### src/rtl/pos_display_pkg.sv
// Shared definitions for the POS display-memory write arbiter.
//   - Default widths and per-blanking write budget.
//   - Arbiter FSM state encoding.
package pos_display_pkg;

  localparam int unsigned ADDR_W_DEF = 12;
  localparam int unsigned DATA_W_DEF = 8;
  localparam int unsigned MAX_WR_DEF = 64;

  // Width of the per-blanking write counter (MAX_WR is at most 255).
  localparam int unsigned COUNT_W = 8;

  typedef enum logic [1:0] {
    WAIT_BLANK = 2'd0,
    ARB        = 2'd1,
    GRANT      = 2'd2,
    EXHAUSTED  = 2'd3
  } arb_state_e;

endpackage : pos_display_pkg

### src/rtl/rr_picker.sv
// Combinational round-robin picker.
// Ports:
//   req     - request vector, one bit per requester
//   ptr     - index of the requester with highest priority this round
//   win_oh  - one-hot winner (zero when no request)
//   win_idx - binary index of the winner
//   any     - at least one request is set
module rr_picker #(
  parameter  int unsigned N_REQ = 4,
  localparam int unsigned PTR_W = $clog2(N_REQ)
) (
  input  logic [N_REQ-1:0] req,
  input  logic [PTR_W-1:0] ptr,
  output logic [N_REQ-1:0] win_oh,
  output logic [PTR_W-1:0] win_idx,
  output logic             any
);

  int unsigned idx;

  // Scan from ptr upward with wrap; first set bit wins.
  always_comb begin
    win_oh  = '0;
    win_idx = '0;
    any     = 1'b0;
    idx     = 0;
    for (int unsigned off = 0; off < N_REQ; off++) begin
      idx = (32'(ptr) + off) % N_REQ;
      if (!any && req[PTR_W'(idx)]) begin
        any                   = 1'b1;
        win_idx               = PTR_W'(idx);
        win_oh[PTR_W'(idx)]   = 1'b1;
      end
    end
  end

endmodule : rr_picker

### src/rtl/pos_display_write_arbiter.sv
// Arbitrates display-memory writes from N_REQ requesters into vertical
// blanking, at most one write every two cycles and at most MAX_WR writes
// per blanking interval.
// Ports:
//   clk, reset        - clock, synchronous active-high reset
//   vblank            - vertical blanking level
//   req/req_addr/data - per-requester write request with address and data
//   gnt               - one-hot grant, coincident with the write
//   wr_en/addr/data   - display-memory write port
//   overrun           - blanking ended with a request still pending
module pos_display_write_arbiter
  import pos_display_pkg::*;
#(
  parameter int unsigned N_REQ  = 4,
  parameter int unsigned ADDR_W = ADDR_W_DEF,
  parameter int unsigned DATA_W = DATA_W_DEF,
  parameter int unsigned MAX_WR = MAX_WR_DEF
) (
  input  logic                    clk,
  input  logic                    reset,
  input  logic                    vblank,
  input  logic [N_REQ-1:0]        req,
  input  logic [N_REQ*ADDR_W-1:0] req_addr,
  input  logic [N_REQ*DATA_W-1:0] req_data,
  output logic [N_REQ-1:0]        gnt,
  output logic                    wr_en,
  output logic [ADDR_W-1:0]       wr_addr,
  output logic [DATA_W-1:0]       wr_data,
  output logic                    overrun
);

  localparam int unsigned PTR_W = $clog2(N_REQ);

  arb_state_e         state_q, state_d;
  logic [N_REQ-1:0]   gnt_q, gnt_d;
  logic               wr_en_q, wr_en_d;
  logic [ADDR_W-1:0]  wr_addr_q, wr_addr_d;
  logic [DATA_W-1:0]  wr_data_q, wr_data_d;
  logic               overrun_q, overrun_d;
  logic [PTR_W-1:0]   ptr_q, ptr_d;
  logic [COUNT_W-1:0] count_q, count_d, count_base;
  logic               vblank_q;

  logic [N_REQ-1:0]   win_oh_c;
  logic [PTR_W-1:0]   win_idx_c;
  logic               any_c;
  logic               vb_rise_c;
  logic               vb_fall_c;

  logic [ADDR_W-1:0]  addr_arr [N_REQ];
  logic [DATA_W-1:0]  data_arr [N_REQ];

  // Unpack the flat request buses into per-requester slots.
  for (genvar i = 0; i < N_REQ; i++) begin : g_slice
    assign addr_arr[i] = req_addr[i*ADDR_W +: ADDR_W];
    assign data_arr[i] = req_data[i*DATA_W +: DATA_W];
  end

  rr_picker #(.N_REQ(N_REQ)) u_picker (
    .req     (req),
    .ptr     (ptr_q),
    .win_oh  (win_oh_c),
    .win_idx (win_idx_c),
    .any     (any_c)
  );

  assign vb_rise_c = vblank & ~vblank_q;
  assign vb_fall_c = ~vblank & vblank_q;

  // Next-state and registered-output logic.
  always_comb begin
    state_d    = state_q;
    gnt_d      = '0;
    wr_en_d    = 1'b0;
    wr_addr_d  = wr_addr_q;
    wr_data_d  = wr_data_q;
    ptr_d      = ptr_q;
    // Budget restarts on every blanking rising edge, whatever the state.
    count_base = vb_rise_c ? '0 : count_q;
    count_d    = count_base;
    overrun_d  = vb_fall_c & (|req);

    case (state_q)
      WAIT_BLANK: begin
        if (vblank) state_d = ARB;
      end
      ARB: begin
        if (!vblank) begin
          state_d = WAIT_BLANK;
        end else if (count_base == COUNT_W'(MAX_WR)) begin
          state_d = EXHAUSTED;
        end else if (any_c) begin
          state_d   = GRANT;
          gnt_d     = win_oh_c;
          wr_en_d   = 1'b1;
          wr_addr_d = addr_arr[win_idx_c];
          wr_data_d = data_arr[win_idx_c];
          count_d   = count_base + COUNT_W'(1);
          ptr_d     = (win_idx_c == PTR_W'(N_REQ - 1)) ? '0 : win_idx_c + PTR_W'(1);
        end
      end
      GRANT: begin
        // Write is already on the bus; always return to arbitration.
        state_d = ARB;
      end
      EXHAUSTED: begin
        if (!vblank) state_d = WAIT_BLANK;
      end
      default: state_d = WAIT_BLANK;
    endcase
  end

  // State and output registers.
  always_ff @(posedge clk) begin
    if (reset) begin
      state_q   <= WAIT_BLANK;
      gnt_q     <= '0;
      wr_en_q   <= 1'b0;
      wr_addr_q <= '0;
      wr_data_q <= '0;
      overrun_q <= 1'b0;
      ptr_q     <= '0;
      count_q   <= '0;
      vblank_q  <= 1'b0;
    end else begin
      state_q   <= state_d;
      gnt_q     <= gnt_d;
      wr_en_q   <= wr_en_d;
      wr_addr_q <= wr_addr_d;
      wr_data_q <= wr_data_d;
      overrun_q <= overrun_d;
      ptr_q     <= ptr_d;
      count_q   <= count_d;
      vblank_q  <= vblank;
    end
  end

  assign gnt     = gnt_q;
  assign wr_en   = wr_en_q;
  assign wr_addr = wr_addr_q;
  assign wr_data = wr_data_q;
  assign overrun = overrun_q;

endmodule : pos_display_write_arbiter

### config.mk
export PLATFORM = asap7
export DESIGN_NAME = pos_display_write_arbiter
export DESIGN_NICKNAME = d
export VERILOG_FILES = /design/src/rtl/pos_display_pkg.sv /design/src/rtl/rr_picker.sv /design/src/rtl/pos_display_write_arbiter.sv
export SDC_FILE = /design/constraint.sdc
export NUM_CORES = 1
export LEC_CHECK = 0
export BUFFER_PORTS_ARGS = -buffer_cell BUFx2_ASAP7_75t_R
export CORE_UTILIZATION = 40
export CORNER = TC
export CTS_BUF_LIST = BUFx4_ASAP7_75t_R
export CTS_CLUSTER_DIAMETER = 10
export DETAILED_ROUTE_END_ITERATION = 8
export PLACE_DENSITY = 0.68
export SYNTH_ARGS = -nofsm -noshare
export SYNTH_HDL_FRONTEND = slang
export SYNTH_SLANG_ARGS = --single-unit
export TNS_END_PERCENT = 1
### constraint.sdc
# times in ps, capacitances in fF
create_clock -name clk -period 340 [get_ports clk]
set_input_delay 68 -clock clk [delete_from_list [all_inputs] [get_ports clk]]
set_output_delay 68 -clock clk [all_outputs]
set_load 5 [all_outputs]
# Word-level counts from Yosys, hierarchy flattened
# Cells that the tools add are included.
# totals
register_bits	39
in_bits	87
output_inout_bits	26
elab_cells	106
# classes
addsub	5
magnitude_cmp	9
n_eq_ne	8
n_mux	47
bitwise_logic	12
reduce_logical	16
# op_table
op	count
2-to-1 mux 8 bit	7
binary-select mux 12 bit (select 2 bit)	1
2-to-1 mux 12 bit	2
2-to-1 mux 2 bit	10
binary-select mux 8 bit (select 2 bit)	1
2-to-1 mux 4 bit	4
2-to-1 mux 1 bit	13
less-than comparator 2 x 3 -> 1 bit (second input constant)	4
bitwise OR 4 bit	3
adder 8 x 1 -> 8 bit (second input constant)	1
binary-select mux 1 bit (select 2 bit)	4
demux 1 bit (select 2 bit)	4
equality test 8 x 7 -> 1 bit (second input constant)	1
greater-or-equal comparator 2 x 1 -> 1 bit (second input constant)	4
one-hot mux 2 bit (4 select lines)	1
OR reduction 4 bit	2
logical AND 1 bit	7
equality test 2 bit (second input constant)	3
NOT 1 bit	5
OR reduction 5 bit	1
adder 2 x 1 -> 2 bit (second input constant)	2
adder 2 bit (second input constant)	2
inequality test 2 bit (second input constant)	2
inequality test 4 bit (second input constant)	1
other kinds (8)	12

# Longest topological paths before layout
# Gate-level depths: netlist of run 1.
# logic_depth
word_depth	16
ltp_mapped	8

# Cells and area by module
# A second synthesis of run 1 with hierarchy kept.
# unflattened
hier_cells	379
area_unflattened_um2	42.982
# by_module_without_submodules
module	n_inst	cells_per_inst	area_per_inst_um2	seq_area_each_um2
pos_display_write_arbiter	1	346	39.279	11.372
rr_picker	1	33	3.703	0.000

# Worst setup path after synthesis of run 1
# No wires, ideal clock.
# synth_path
path_type	flip-flop to flip-flop
startpoint	register vblank_q
endpoint	register count_q[7]
setup_time_ps	20.1
arrival_ps	284.6
path_slack_ps	35.3
stages_incl_launch_ff	8
n_path_buf	1
period_less_slack_ps	304.7
cell_sequence	DFFHQNx1 -> BUFx6f -> AND2x4 -> OR4x1 -> OR4x1 -> OR4x1 -> XOR2x2 -> AND3x2
# synth_via
elab_chain_cells	8
# synth_rtl
item	line_no	text
start, declared	pos_display_write_arbiter.sv:42	logic vblank_q;
start signal, assigned	pos_display_write_arbiter.sv:134	vblank_q <= vblank;
NOT 1 bit *	pos_display_write_arbiter.sv:67	assign vb_rise_c = vblank & ~vblank_q;
bitwise AND 1 bit *	pos_display_write_arbiter.sv:67	
2-to-1 mux 8 bit *	pos_display_write_arbiter.sv:79	count_base = vb_rise_c ? '0 : count_q;
adder 8 x 1 -> 8 bit	pos_display_write_arbiter.sv:98	count_d = count_base + COUNT_W'(1);
2-to-1 mux 8 bit	pos_display_write_arbiter.sv:92	end else if (any_c) begin
2-to-1 mux 8 bit	pos_display_write_arbiter.sv:90	end else if (count_base == COUNT_W'(MAX_WR)) begin
2-to-1 mux 8 bit	pos_display_write_arbiter.sv:88	if (!vblank) begin
2-to-1 mux 8 bit *	pos_display_write_arbiter.sv:83	case (state_q)
end signal, assigned	pos_display_write_arbiter.sv:133	count_q <= count_d;
end, declared	pos_display_write_arbiter.sv:41	logic [COUNT_W-1:0] count_q, count_d, count_base;
# Every way passes the cells marked *; elsewhere a longest branch is shown, timed or not.
# A chain may end at the register's enable or synchronous reset.

# Worst setup path after layout of run 1
# layout_path
startpoint	register count_q[0]
endpoint	register wr_addr_q[7], in the netlist wr_addr[7]
# layout_via
elab_chain_cells	4
# layout_rtl
item	line_no	text
2-to-1 mux 8 bit	pos_display_write_arbiter.sv:79	
equality test 8 x 7 -> 1 bit	pos_display_write_arbiter.sv:90	
NOT 1 bit (no line)	n/a	
AND reduction 4 bit (no line)	n/a	
end signal, assigned	pos_display_write_arbiter.sv:129	wr_addr_q <= wr_addr_d;
end, declared	pos_display_write_arbiter.sv:37	logic [ADDR_W-1:0] wr_addr_q, wr_addr_d;
# Every way passes these cells.

==> metrics, run 1 <==
First DRT Iteration DRCs=75; Starting Density=between 40% and 50%; DR vias/cell=around 6.6; maximum VDD drop=2110 µV; Fill cells=between 500 and 600; flops & latches, synth=39; Least-Margin Pin Slew=approximately 65 ps; CTS Hold Bufs=0; Layout Skew=between 4 and 5 ps; Crit path arrival time=368 ps; Hold WS=just over 30 ps; RSZ-0062 raised after global routing=false; final net count=just over 500; setup TNS=0 ps; fraction of layout cells with a size suffix above 1=roughly 47%; antenna-violating nets left=0; final setup vio count=0; Final WS setup=23.7 ps; area grow syn2layout=27.1%; IO Count=about 110; synthesized area per cell=approximately 0.12 µm²; max-cap violation count=0; Clock transition at path regs=between 20 and 30 ps; Clock Latency Late Sink=57 ps; fin. max-slew vios=0; Yosys warnings=1; Die Span X=around 12 µm; core area=90.8 µm²; DRT Pass-1 Iters=5; CP endpoint kind=flip-flop; Rel. slew slack=between 70% and 80%; total wire length=around 910 µm; syn nets=around 410; clock buffer depth=2; final hold violations=0; DIE HEIGHT=11.7 µm; Final Core Density=around 52%; CP Data Required Time=between 300 and 400 ps; final period utilization=93.0%; Critical Path Start Type=flip-flop; post-CTS setup buffers=0; GRT Resource Usage Total=slightly above 8%; register area share after synthesis=between 30% and 40%; Worst Path Max Fanout=20; Port Buffers=approximately 110; grt ovf=0; vias in the first global route=around 3200; Antenna Cells=0; worst min path class=in2reg; Post-Syn Area=37.3 µm²; Core Rows=35; status=finished clean; Cells after Synth=322; pre-CTS WS=between 2 and 3 ps; GP Congestion=0.552; total CTS buffers=5; CTS H-Tree Depth=2; synth unique cells=33; static leakage=approximately 43 nW; DRC viols=0; asr flop ratio synth=0%; achievable frequency=between 3 and 4 GHz; HPWL Detailed=703 µm; first-pass GRT wire length=1420 µm; vias=3276; ys flop type=DFFHQNx1; CTS resizes=0; PwrDens=approximately 7000 nW/µm²; critical path class=reg2reg; pin count of the biggest net entering global routing=44; CTS tree=done; Avg WL per Cell=1.83 µm; clock sink total=39; root buf cell=BUFx4; crit path time final=between 300 and 400 ps; full die area=roughly 140 µm²; M3 WL post-DR=~400 µm; DRT M2 WL=327 µm; routed wl M4=about 110 µm
[through the flow]
stage	area, µm²	std cells	total power, mW
floorplan	37.3	322	0.231
global placement	46.7	490	0.259
detailed placement	46.7	490	0.259
CTS	47.4	498	0.334
global route	47.4	498	0.343
finish	47.4	498	0.333
[path summary, 6_finish.rpt]
| path | from | to | slack [ps] | depth (start not counted) |
|---|---|---|---|---|
| hold / removal | req[0] | gnt[0]$_SDFF_PP0_ | 31 | 2 |
| setup / recovery | count_q[0]$_SDFF_PP0_ | wr_addr[7]$_SDFFE_PP0P_ | 24 | 7 |
| setup reg to reg | count_q[0]$_SDFF_PP0_ | wr_addr[7]$_SDFFE_PP0P_ | 24 | 7 |
| hold reg to reg | state_q[1]$_SDFFE_PP0P_ | state_q[0]$_SDFFE_PP0P_ | 65 | 1 |
[Yosys cell counts (6+ instances only)]
| master | n | area, µm² |
|---|---|---|
| INVx1 | 40 | 1.75 |
| AO22x1 | 23 | 3.02 |
| BUFx2 | 25 | 1.82 |
| OR4x1 | 6 | 0.612 |
| DFFHQNx1 | 39 | 11.4 |
| AO21x1 | 28 | 2.45 |
| OR2x2 | 21 | 1.84 |
| AND2x2 | 27 | 2.36 |
| AND3x1 | 49 | 4.29 |
| AO32x1 | 20 | 2.33 |
[registers in the layout, summed over array words and instances, names as in the netlist]
name      cells
state_q       2
ptr_q         2
overrun       1
wr_addr      12
wr_data       8
gnt           4
wr_en         1
count_q       8
vblank_q      1
[layout make-up]
class | count | area, µm² | share of cell area (%)
well taps | 70 | 2.04 | 4.30
repair buffers | 125 | 9.36 | 19.7
clock buffers | 6 | 0.612 | 1.29
clock inverters | 2 | 0.146 | 0.307
flip-flops and latches | 39 | 11.4 | 24.0
multi-input cells | 216 | 22.1 | 46.7
inverters | 40 | 1.75 | 3.69
[kinds of logic (layout without fill, tap and decap cells)]
| kind of cell | count (synthesis) | in the layout | synth area share [%] |
|---|---|---|---|
| xor gates and xnor gates | 7 | 7 | 3.01 |
| and+or+nand+nor | 123 | 123 | 30.1 |
| buffers and inverters | 67 | 173 | 10.2 |
| AOI/OAI and AO/OA | 86 | 86 | 26.2 |
| DFF | 39 | 39 | 30.5 |
[cells in the final DEF, fill, tap and decap left out, drive strengths merged, types with 2 or more instances in the layout]
master and n:
AND2 28, AND3 50, AND4 4, AO21 28, AO22 23, AO32 20, AOI21 2, BUF 131
DFFHQN 39, INV 42, NAND2 2, NOR2 4, OA21 4, OA211 4, OR2 21, OR3 4
OR4 6, XNOR2 3, XOR2 4
[report_power, final]
part	total, mW	leakage [nW]	switching (mW)	internal, mW
clock network	0.0793	0.870	0.0453	0.0340
logic	0.106	33.6	0.0524	0.0538
registers	0.147	8.60	0.00290	0.144
[layer usage]
metal,GRT usage (%),vias up,part of all wire (%)
M3,15.0,218,43
M6,0,0,0
M4,3.99,66,12
M2,16.5,1644,36
M7,0,-,0
M5,4.10,0,8.4
M1,-,1348,-
[worst max-delay path: stages (launching register included)]
cell and delay [ps]:
DFFHQNx1 74, AND5x1 51, NAND3x1 25, NAND2x2 40, NOR3x1 23, BUFx3 35, AO32x1 39, AO21x1 22
No activity file was read; power rests on OpenSTA's default activity.
==> run 2, diff against run 1 <==
--- a/config.mk
+++ b/config.mk
@@ -6,12 +6,12 @@
 export NUM_CORES = 1
 export LEC_CHECK = 0
 export BUFFER_PORTS_ARGS = -buffer_cell BUFx2_ASAP7_75t_R
-export CORE_UTILIZATION = 40
+export CORE_UTILIZATION = 52
 export CORNER = TC
 export CTS_BUF_LIST = BUFx4_ASAP7_75t_R
 export CTS_CLUSTER_DIAMETER = 10
 export DETAILED_ROUTE_END_ITERATION = 8
-export PLACE_DENSITY = 0.68
+export PLACE_DENSITY = 0.84
 export SYNTH_ARGS = -nofsm -noshare
 export SYNTH_HDL_FRONTEND = slang
 export SYNTH_SLANG_ARGS = --single-unit
==> metrics, run 2 (synthesis results as in run 1) <==
status=finished clean (unchanged); antenna-violating nets left=0 (unchanged); final net count=516 (was 514); Clk network pwr share=23.6% (was 23.8%); static leakage=43.6 nW (was 43.1 nW); CTS Hold Bufs=0 (unchanged); pin count of the biggest net entering global routing=44 (unchanged); Flop pwr share=44.2% (about the same); core area=70.5 µm² (was 90.8 µm²); vias=3318 (was 3276); HPWL Detailed=701 µm (was 703 µm); most frequent cells in the layout=BUFx2, AND3x1, INVx1 (unchanged); Fill cells=401 (was 527); Antenna Cells=0 (unchanged); GRT Resource Usage Total=10.0% (was 8.05%); clock buffer depth=2 (unchanged); Crit path arrival time=365 ps (was 368 ps); achievable frequency=3.20 GHz (was 3.16 GHz); maximum VDD drop=2160 µV (was 2110 µV); Core Rows=31 (was 35); clock sink total=39 (unchanged); DR vias/cell=6.74 (was 6.58); Critical Path Start Type=flip-flop (unchanged); DIE HEIGHT=10.5 µm (was 11.7 µm); crit path time final=312 ps (was 316 ps); Area after DPL=46.7 µm² (unchanged); Clock Latency Late Sink=56 ps (was 57 ps); Layout Skew=2.82 ps (was 4.86 ps); total wire length=892 µm (was 913 µm); post-CTS setup buffers=0 (unchanged); Avg WL per Cell=1.81 µm (was 1.83 µm); PwrDens=7020 nW/µm² (was 7010 nW/µm²); global-route M2 utilization=21.3% (was 16.5%); CP endpoint kind=flip-flop (unchanged); first-pass GRT wire length=1440 µm (was 1420 µm); max-cap violation count=0 (unchanged); P_int=232 µW (about the same); Port Buffers=112 (unchanged); vias in the first global route=3227 (was 3169); Rel. slew slack=80.8% (was 79.7%); GRT M4 Usage=4.63% (was 3.99%); CTS H-Tree Depth=2 (unchanged); Die Span X=10.5 µm (was 11.7 µm); DRC viols=0 (unchanged); GP Congestion=0.557 (was 0.552); final hold violations=0 (unchanged); IO Count=113 (unchanged); critical path class=reg2reg (unchanged); max reg flops=12 (unchanged); First DRT Iteration DRCs=67 (was 75); root buf cell=BUFx4 (unchanged); total CTS buffers=5 (unchanged); Least-Margin Pin Slew=61.5 ps (was 64.8 ps); Sw Pwr=101 µW (about the same); Worst Path Max Fanout=20 (unchanged); full die area=110 µm² (was 136 µm²); grt ovf=0 (unchanged); combinational share of power=32.2% (was 31.9%); Starting Density=52.9% (was 41.1%); area grow syn2layout=27.0% (was 27.1%); final period utilization=91.9% (was 93.0%); Clock transition at path regs=23 ps (was 26 ps); fraction of layout cells with a size suffix above 1=47.2% (was 47.0%); GR peak layer=M2 (unchanged); CTS tree=done (unchanged); final setup vio count=0 (unchanged); most common cell after layout, fill and taps aside=BUFx2 (unchanged); RSZ-0062 raised after global routing=false (unchanged); DRT Pass-1 Iters=5 (unchanged); CP Data Required Time=392 ps (about the same); worst min path class=in2reg (unchanged); CTS resizes=0 (unchanged); Switching Fraction=30.3% (was 30.2%); GR Util M3=18.9% (was 15.0%); setup TNS=0 ps (unchanged); fin. max-slew vios=0 (unchanged); Design Area, Final=47.4 µm² (about the same)
## run 2: path summary, 6_finish.rpt
check	from	to	slack, ps	cells past startpoint
worst max-delay path	count_q[0]$_SDFF_PP0_	wr_data[7]$_SDFFE_PP0P_	28	7
worst min-delay path	req[0]	gnt[0]$_SDFF_PP0_	33	2
worst max register to register	count_q[0]$_SDFF_PP0_	wr_data[7]$_SDFFE_PP0P_	28	7
worst min register to register	state_q[1]$_SDFFE_PP0P_	state_q[0]$_SDFFE_PP0P_	67	1
## run 2: area by class of cell
type | count | area [µm²] | area share, %
timing repair buffer | 127 | 9.59 | 20.2
sequential | 39 | 11.4 | 24.0
tap | 62 | 1.81 | 3.81
inverter | 40 | 1.75 | 3.69
multi-input combinational | 216 | 22.1 | 46.7
clock buffer | 6 | 0.612 | 1.29
clock inverter | 2 | 0.117 | 0.246
## run 2: critical path: stages (launching register included)
cell and delay, ps:
DFFHQNx1 74, AND5x1 51, NAND3x1 25, NAND2x2 39
NOR3x1 23, BUFx3 34, AO32x1 37, AO21x1 23
## run 2: through the flow
| step | setup WS, ps | util, % | hold slack (ps) | total power, mW | std cells |
|---|---|---|---|---|---|
| after detailed placement | 8.57 | 66.2 | 66.6 | 0.260 | 484 |
| after floorplan | 35.3 | - | 61.4 | 0.231 | 322 |
| after CTS | 30.3 | 67.2 | 31.5 | 0.333 | 492 |
| final | 27.5 | 67.2 | 33.1 | 0.333 | 492 |
| after global placement | 13.4 | 66.2 | 66.6 | 0.259 | 484 |
| after global routing | 18.9 | 67.2 | 30.1 | 0.343 | 492 |
## run 2: metal layers
metal	routed length, µm	up-vias
M4	127	67
M1	-	1352
M6	0	0
M5	65	0
M2	302	1674
M7	0	-
M3	396	225
## run 2: power groups by stage
stage	Sequential (mW)	Clock, mW	Combinational (mW)
detailed placement	0.153	0	0.107
global route	0.148	0.0832	0.112
finish	0.147	0.0785	0.107
CTS	0.147	0.0789	0.107
floorplan	0.153	0	0.0784
global placement	0.153	0	0.106
==> run 3, diff against run 2 <==
--- a/config.mk
+++ b/config.mk
@@ -5,8 +5,9 @@
 export SDC_FILE = /design/constraint.sdc
 export NUM_CORES = 1
 export LEC_CHECK = 0
+export ABC_AREA = 1
 export BUFFER_PORTS_ARGS = -buffer_cell BUFx2_ASAP7_75t_R
-export CORE_UTILIZATION = 52
+export CORE_UTILIZATION = 55
 export CORNER = TC
 export CTS_BUF_LIST = BUFx4_ASAP7_75t_R
 export CTS_CLUSTER_DIAMETER = 10
@@ -14,5 +15,7 @@
 export PLACE_DENSITY = 0.84
 export SYNTH_ARGS = -nofsm -noshare
 export SYNTH_HDL_FRONTEND = slang
+export SYNTH_HIERARCHICAL = 1
+export SYNTH_MINIMUM_KEEP_SIZE = 0
 export SYNTH_SLANG_ARGS = --single-unit
 export TNS_END_PERCENT = 1
==> metrics, run 3 <==
CTS tree=done (unchanged); first-pass GRT wire length=1760 µm (was 1440 µm); Starting Density=56.4% (was 52.9%); largest family of logic cells by synthesized area=simple AND/OR/NAND/NOR gates (unchanged); worst min path class=in2reg (unchanged); total CTS buffers=5 (unchanged); CTS H-Tree Depth=2 (unchanged); RSZ-0062 raised after global routing=true (was false); final net count=649 (was 516); Avg WL per Cell=1.68 µm (was 1.81 µm); most frequent cells in the layout=BUFx2, NOR2x1, OAI21x1 (was BUFx2, AND3x1, INVx1); DR vias/cell=6.31 (was 6.74); total wire length=1070 µm (was 892 µm); adder-cell share of the synthesized area=0% (unchanged); IO Count=113 (unchanged); status=complete, but fails checks (was finished clean); vias=3996 (was 3318); CP cell instances=INVx3 -> BUFx6f -> NOR2x2 -> OAI21x1 -> NAND2x1 -> OAI21x1 -> AOI21x1 -> NOR2x1 -> BUFx3 -> BUFx6f -> OAI21x1 -> OA22x2 -> AND2x2 -> NOR2x2 (was AND5x1 -> NAND3x1 -> NAND2x2 -> NOR3x1 -> BUFx3 -> AO32x1 -> AO21x1); Layout Skew=4.36 ps (was 2.82 ps); GP Congestion=0.580 (was 0.557); Least-Margin Pin Slew=104 ps (was 61.5 ps); Die Span X=11.6 µm (was 10.5 µm); top post-synthesis cells by count=NOR2x1, OAI21x1, DFFHQNx1 (was AND3x1, INVx1, DFFHQNx1); pin count of the biggest net entering global routing=21 (was 44); achievable frequency=2.68 GHz (was 3.20 GHz); Critical Path Start Type=flip-flop (unchanged); CP Depth=14 (was 7); Worst Path Max Fanout=12 (was 20); critical path class=reg2reg (unchanged); Reg2Reg Capture Point=wr_addr[7]$_SDFFE_PP0P_ (was wr_data[7]$_SDFFE_PP0P_); post-synthesis compound-gate area fraction=29.5% (was 26.2%); DRT Pass-1 Iters=3 (was 5); Final Core Density=71.8% (was 67.2%); CP endpoint kind=flip-flop (unchanged); Post-Syn Area=51.2 µm² (was 37.3 µm²); reg2reg start=ptr_q[0]$_SDFFE_PP0P_ (was count_q[0]$_SDFF_PP0_); full die area=136 µm² (was 110 µm²); max reg flops=12 (unchanged); post-synthesis simple-gate area fraction=35.3% (was 30.1%); fraction of layout cells with a size suffix above 1=49.7% (was 47.2%); clock buffer depth=2 (unchanged); FF-to-FF path depth=14 (was 7); hold path depth=2 (unchanged); flops & latches, synth=39 (unchanged); vias in the first global route=4118 (was 3227); flop2flop setup slack=-33 ps (was 28 ps); count leader, synth=NOR2x1 (was AND3x1); syn nets=508 (was 409); Bufs and invs on worst path=4 (was 1); synthesized area per cell=0.122 µm² (was 0.116 µm²); CP delay by family, top=buffers and inverters (was simple AND/OR/NAND/NOR gates); synth unique cells=35 (was 33); antenna-violating nets left=0 (unchanged); XOR/XNOR share of the synthesized area=1.62% (was 3.01%); DRC viols=0 (unchanged); clock sink total=39 (unchanged); core area=90.8 µm² (was 70.5 µm²); area grow syn2layout=27.5% (was 27.0%); First DRT Iteration DRCs=52 (was 67); Core Rows=35 (was 31); final setup vio count=34 (was 0); fin. max-slew vios=0 (unchanged); share of the synthesized area in the top cell type=22.2% (was 30.5%); Clock Latency Late Sink=57 ps (was 56 ps); root buf cell=BUFx4 (unchanged); static leakage=59.6 nW (was 43.6 nW); Rel. slew slack=67.6% (was 80.8%); most used cell, CP=OAI21x1; Synth area leaders=DFFHQNx1, OAI21x1, NOR2x1 (was DFFHQNx1, AND3x1, AO22x1); Reg area=11.4 µm² (unchanged); placed insts=622 (was 484); grt ovf=0 (unchanged); final hold violations=0 (unchanged); Antenna Cells=0 (unchanged); most common cell after layout, fill and taps aside=BUFx2 (unchanged); Fill cells=472 (was 401); GRT Resource Usage Total=9.76% (was 10.0%); CP Data Required Time=385 ps (was 392 ps); DIE HEIGHT=11.6 µm (was 10.5 µm); final period utilization=110% (was 91.9%); HPWL Detailed=887 µm (was 701 µm); Crit path arrival time=419 ps (was 365 ps); asr flop ratio synth=0% (unchanged); register area share after synthesis=22.2% (was 30.5%); maximum VDD drop=3910 µV (was 2160 µV); ys flop type=DFFHQNx1 (unchanged); PwrDens=8910 nW/µm² (was 7020 nW/µm²); Port Buffers=112 (unchanged); Synth area leader=DFFHQNx1 (unchanged); Cells after Synth=421 (was 322); HP Start=reset (was req[0]); failing checks=negative setup slack; Yosys warnings=33 (was 1); crit path time final=373 ps (was 312 ps); Clock transition at path regs=27 ps (was 23 ps); area of the multi-input gates=35.0 µm² (was 22.1 µm²); Endpoint, Worst Hold=count_q[5]$_SDFF_PP0_ (was gnt[0]$_SDFF_PP0_); max-cap violation count=0 (unchanged); Final WS setup=-33.5 ps (was 27.5 ps); Final Instance Count excl. Fillers=633 (was 492); slowest CP cell=DFFHQNx1 (unchanged); Worst path max stage delay=59 ps (was 74 ps)
-- run 3: layout make-up --
cell class | instances | area share, %
multi-input cells | 302 | 53.7
repair buffers | 161 | 20.2
flip-flops and latches | 39 | 17.4
inverters | 52 | 4.22
well taps | 70 | 3.13
clock buffers | 5 | 0.782
clock inverters | 3 | 0.358
repair inverters | 1 | 0.134
-- run 3: kinds of logic (layout without fill, tap and decap cells) --
logic type | Yosys count | after routing
buffers and inverters | 80 | 222
DFF | 39 | 39
and+or+nand+nor | 173 | 173
xor gates and xnor gates | 5 | 5
AOI/OAI and AO/OA | 124 | 124
-- run 3: worst reg2reg max path, delay by kind of cell, from the launching register on --
family | cells | stage delay, ps
DFF | 1 | 59
buffers and inverters | 4 | 107
AOI/OAI and AO/OA | 5 | 101
and+or+nand+nor | 5 | 95
-- run 3: metal layers --
metal	routed length [µm]	GRT usage [%]
M7	0	0
M6	0	0
M5	80	4.87
M4	81	2.19
M3	532	20.7
M2	371	19.5
-- run 3: worst max path at each step --
stage / start / to / slack [ps]
2_1_floorplan: ptr_q[0]$_SDFFE_PP0P_ / wr_addr[6]$_SDFFE_PP0P_ / -36
3_3_place_gp: ptr_q[0]$_SDFFE_PP0P_ / wr_addr[5]$_SDFFE_PP0P_ / -28
3_5_place_dp: ptr_q[0]$_SDFFE_PP0P_ / wr_data[5]$_SDFFE_PP0P_ / -36
4_1_cts: ptr_q[0]$_SDFFE_PP0P_ / wr_data[5]$_SDFFE_PP0P_ / -29
5_1_grt: ptr_q[0]$_SDFFE_PP0P_ / wr_addr[1]$_SDFFE_PP0P_ / -45
6_report: ptr_q[0]$_SDFFE_PP0P_ / wr_addr[7]$_SDFFE_PP0P_ / -33
-- run 3: timing repair --
item | CTS | global route
endpoints found under the setup margin | 35 | 36
setup buffers | 1 | 1
cloned | 0 | 1
hold buffers | 0 | 0
pin swaps | 8 | 19
resized for setup | 11 | 3
-- run 3: metrics by stage --
step	TNS [ps]	worst slack (ps)	hold slack [ps]	power [mW]	instance area [µm²]
after global placement	-711	-28.1	67.8	0.494	63.7
after floorplan	-1034	-36.3	63.1	0.454	53.2
after global routing	-1155	-45.5	42.6	0.601	65.2
after detailed placement	-938	-35.6	68.2	0.499	63.7
final	-721	-33.5	42.4	0.581	65.2
after CTS	-676	-29.1	41.3	0.580	64.9
-- run 3: where the power goes --
part / total (mW) / internal [mW] / switching (mW)
registers: 0.153 / 0.148 / 0.00488
clock network: 0.0809 / 0.0306 / 0.0504
logic: 0.347 / 0.150 / 0.197
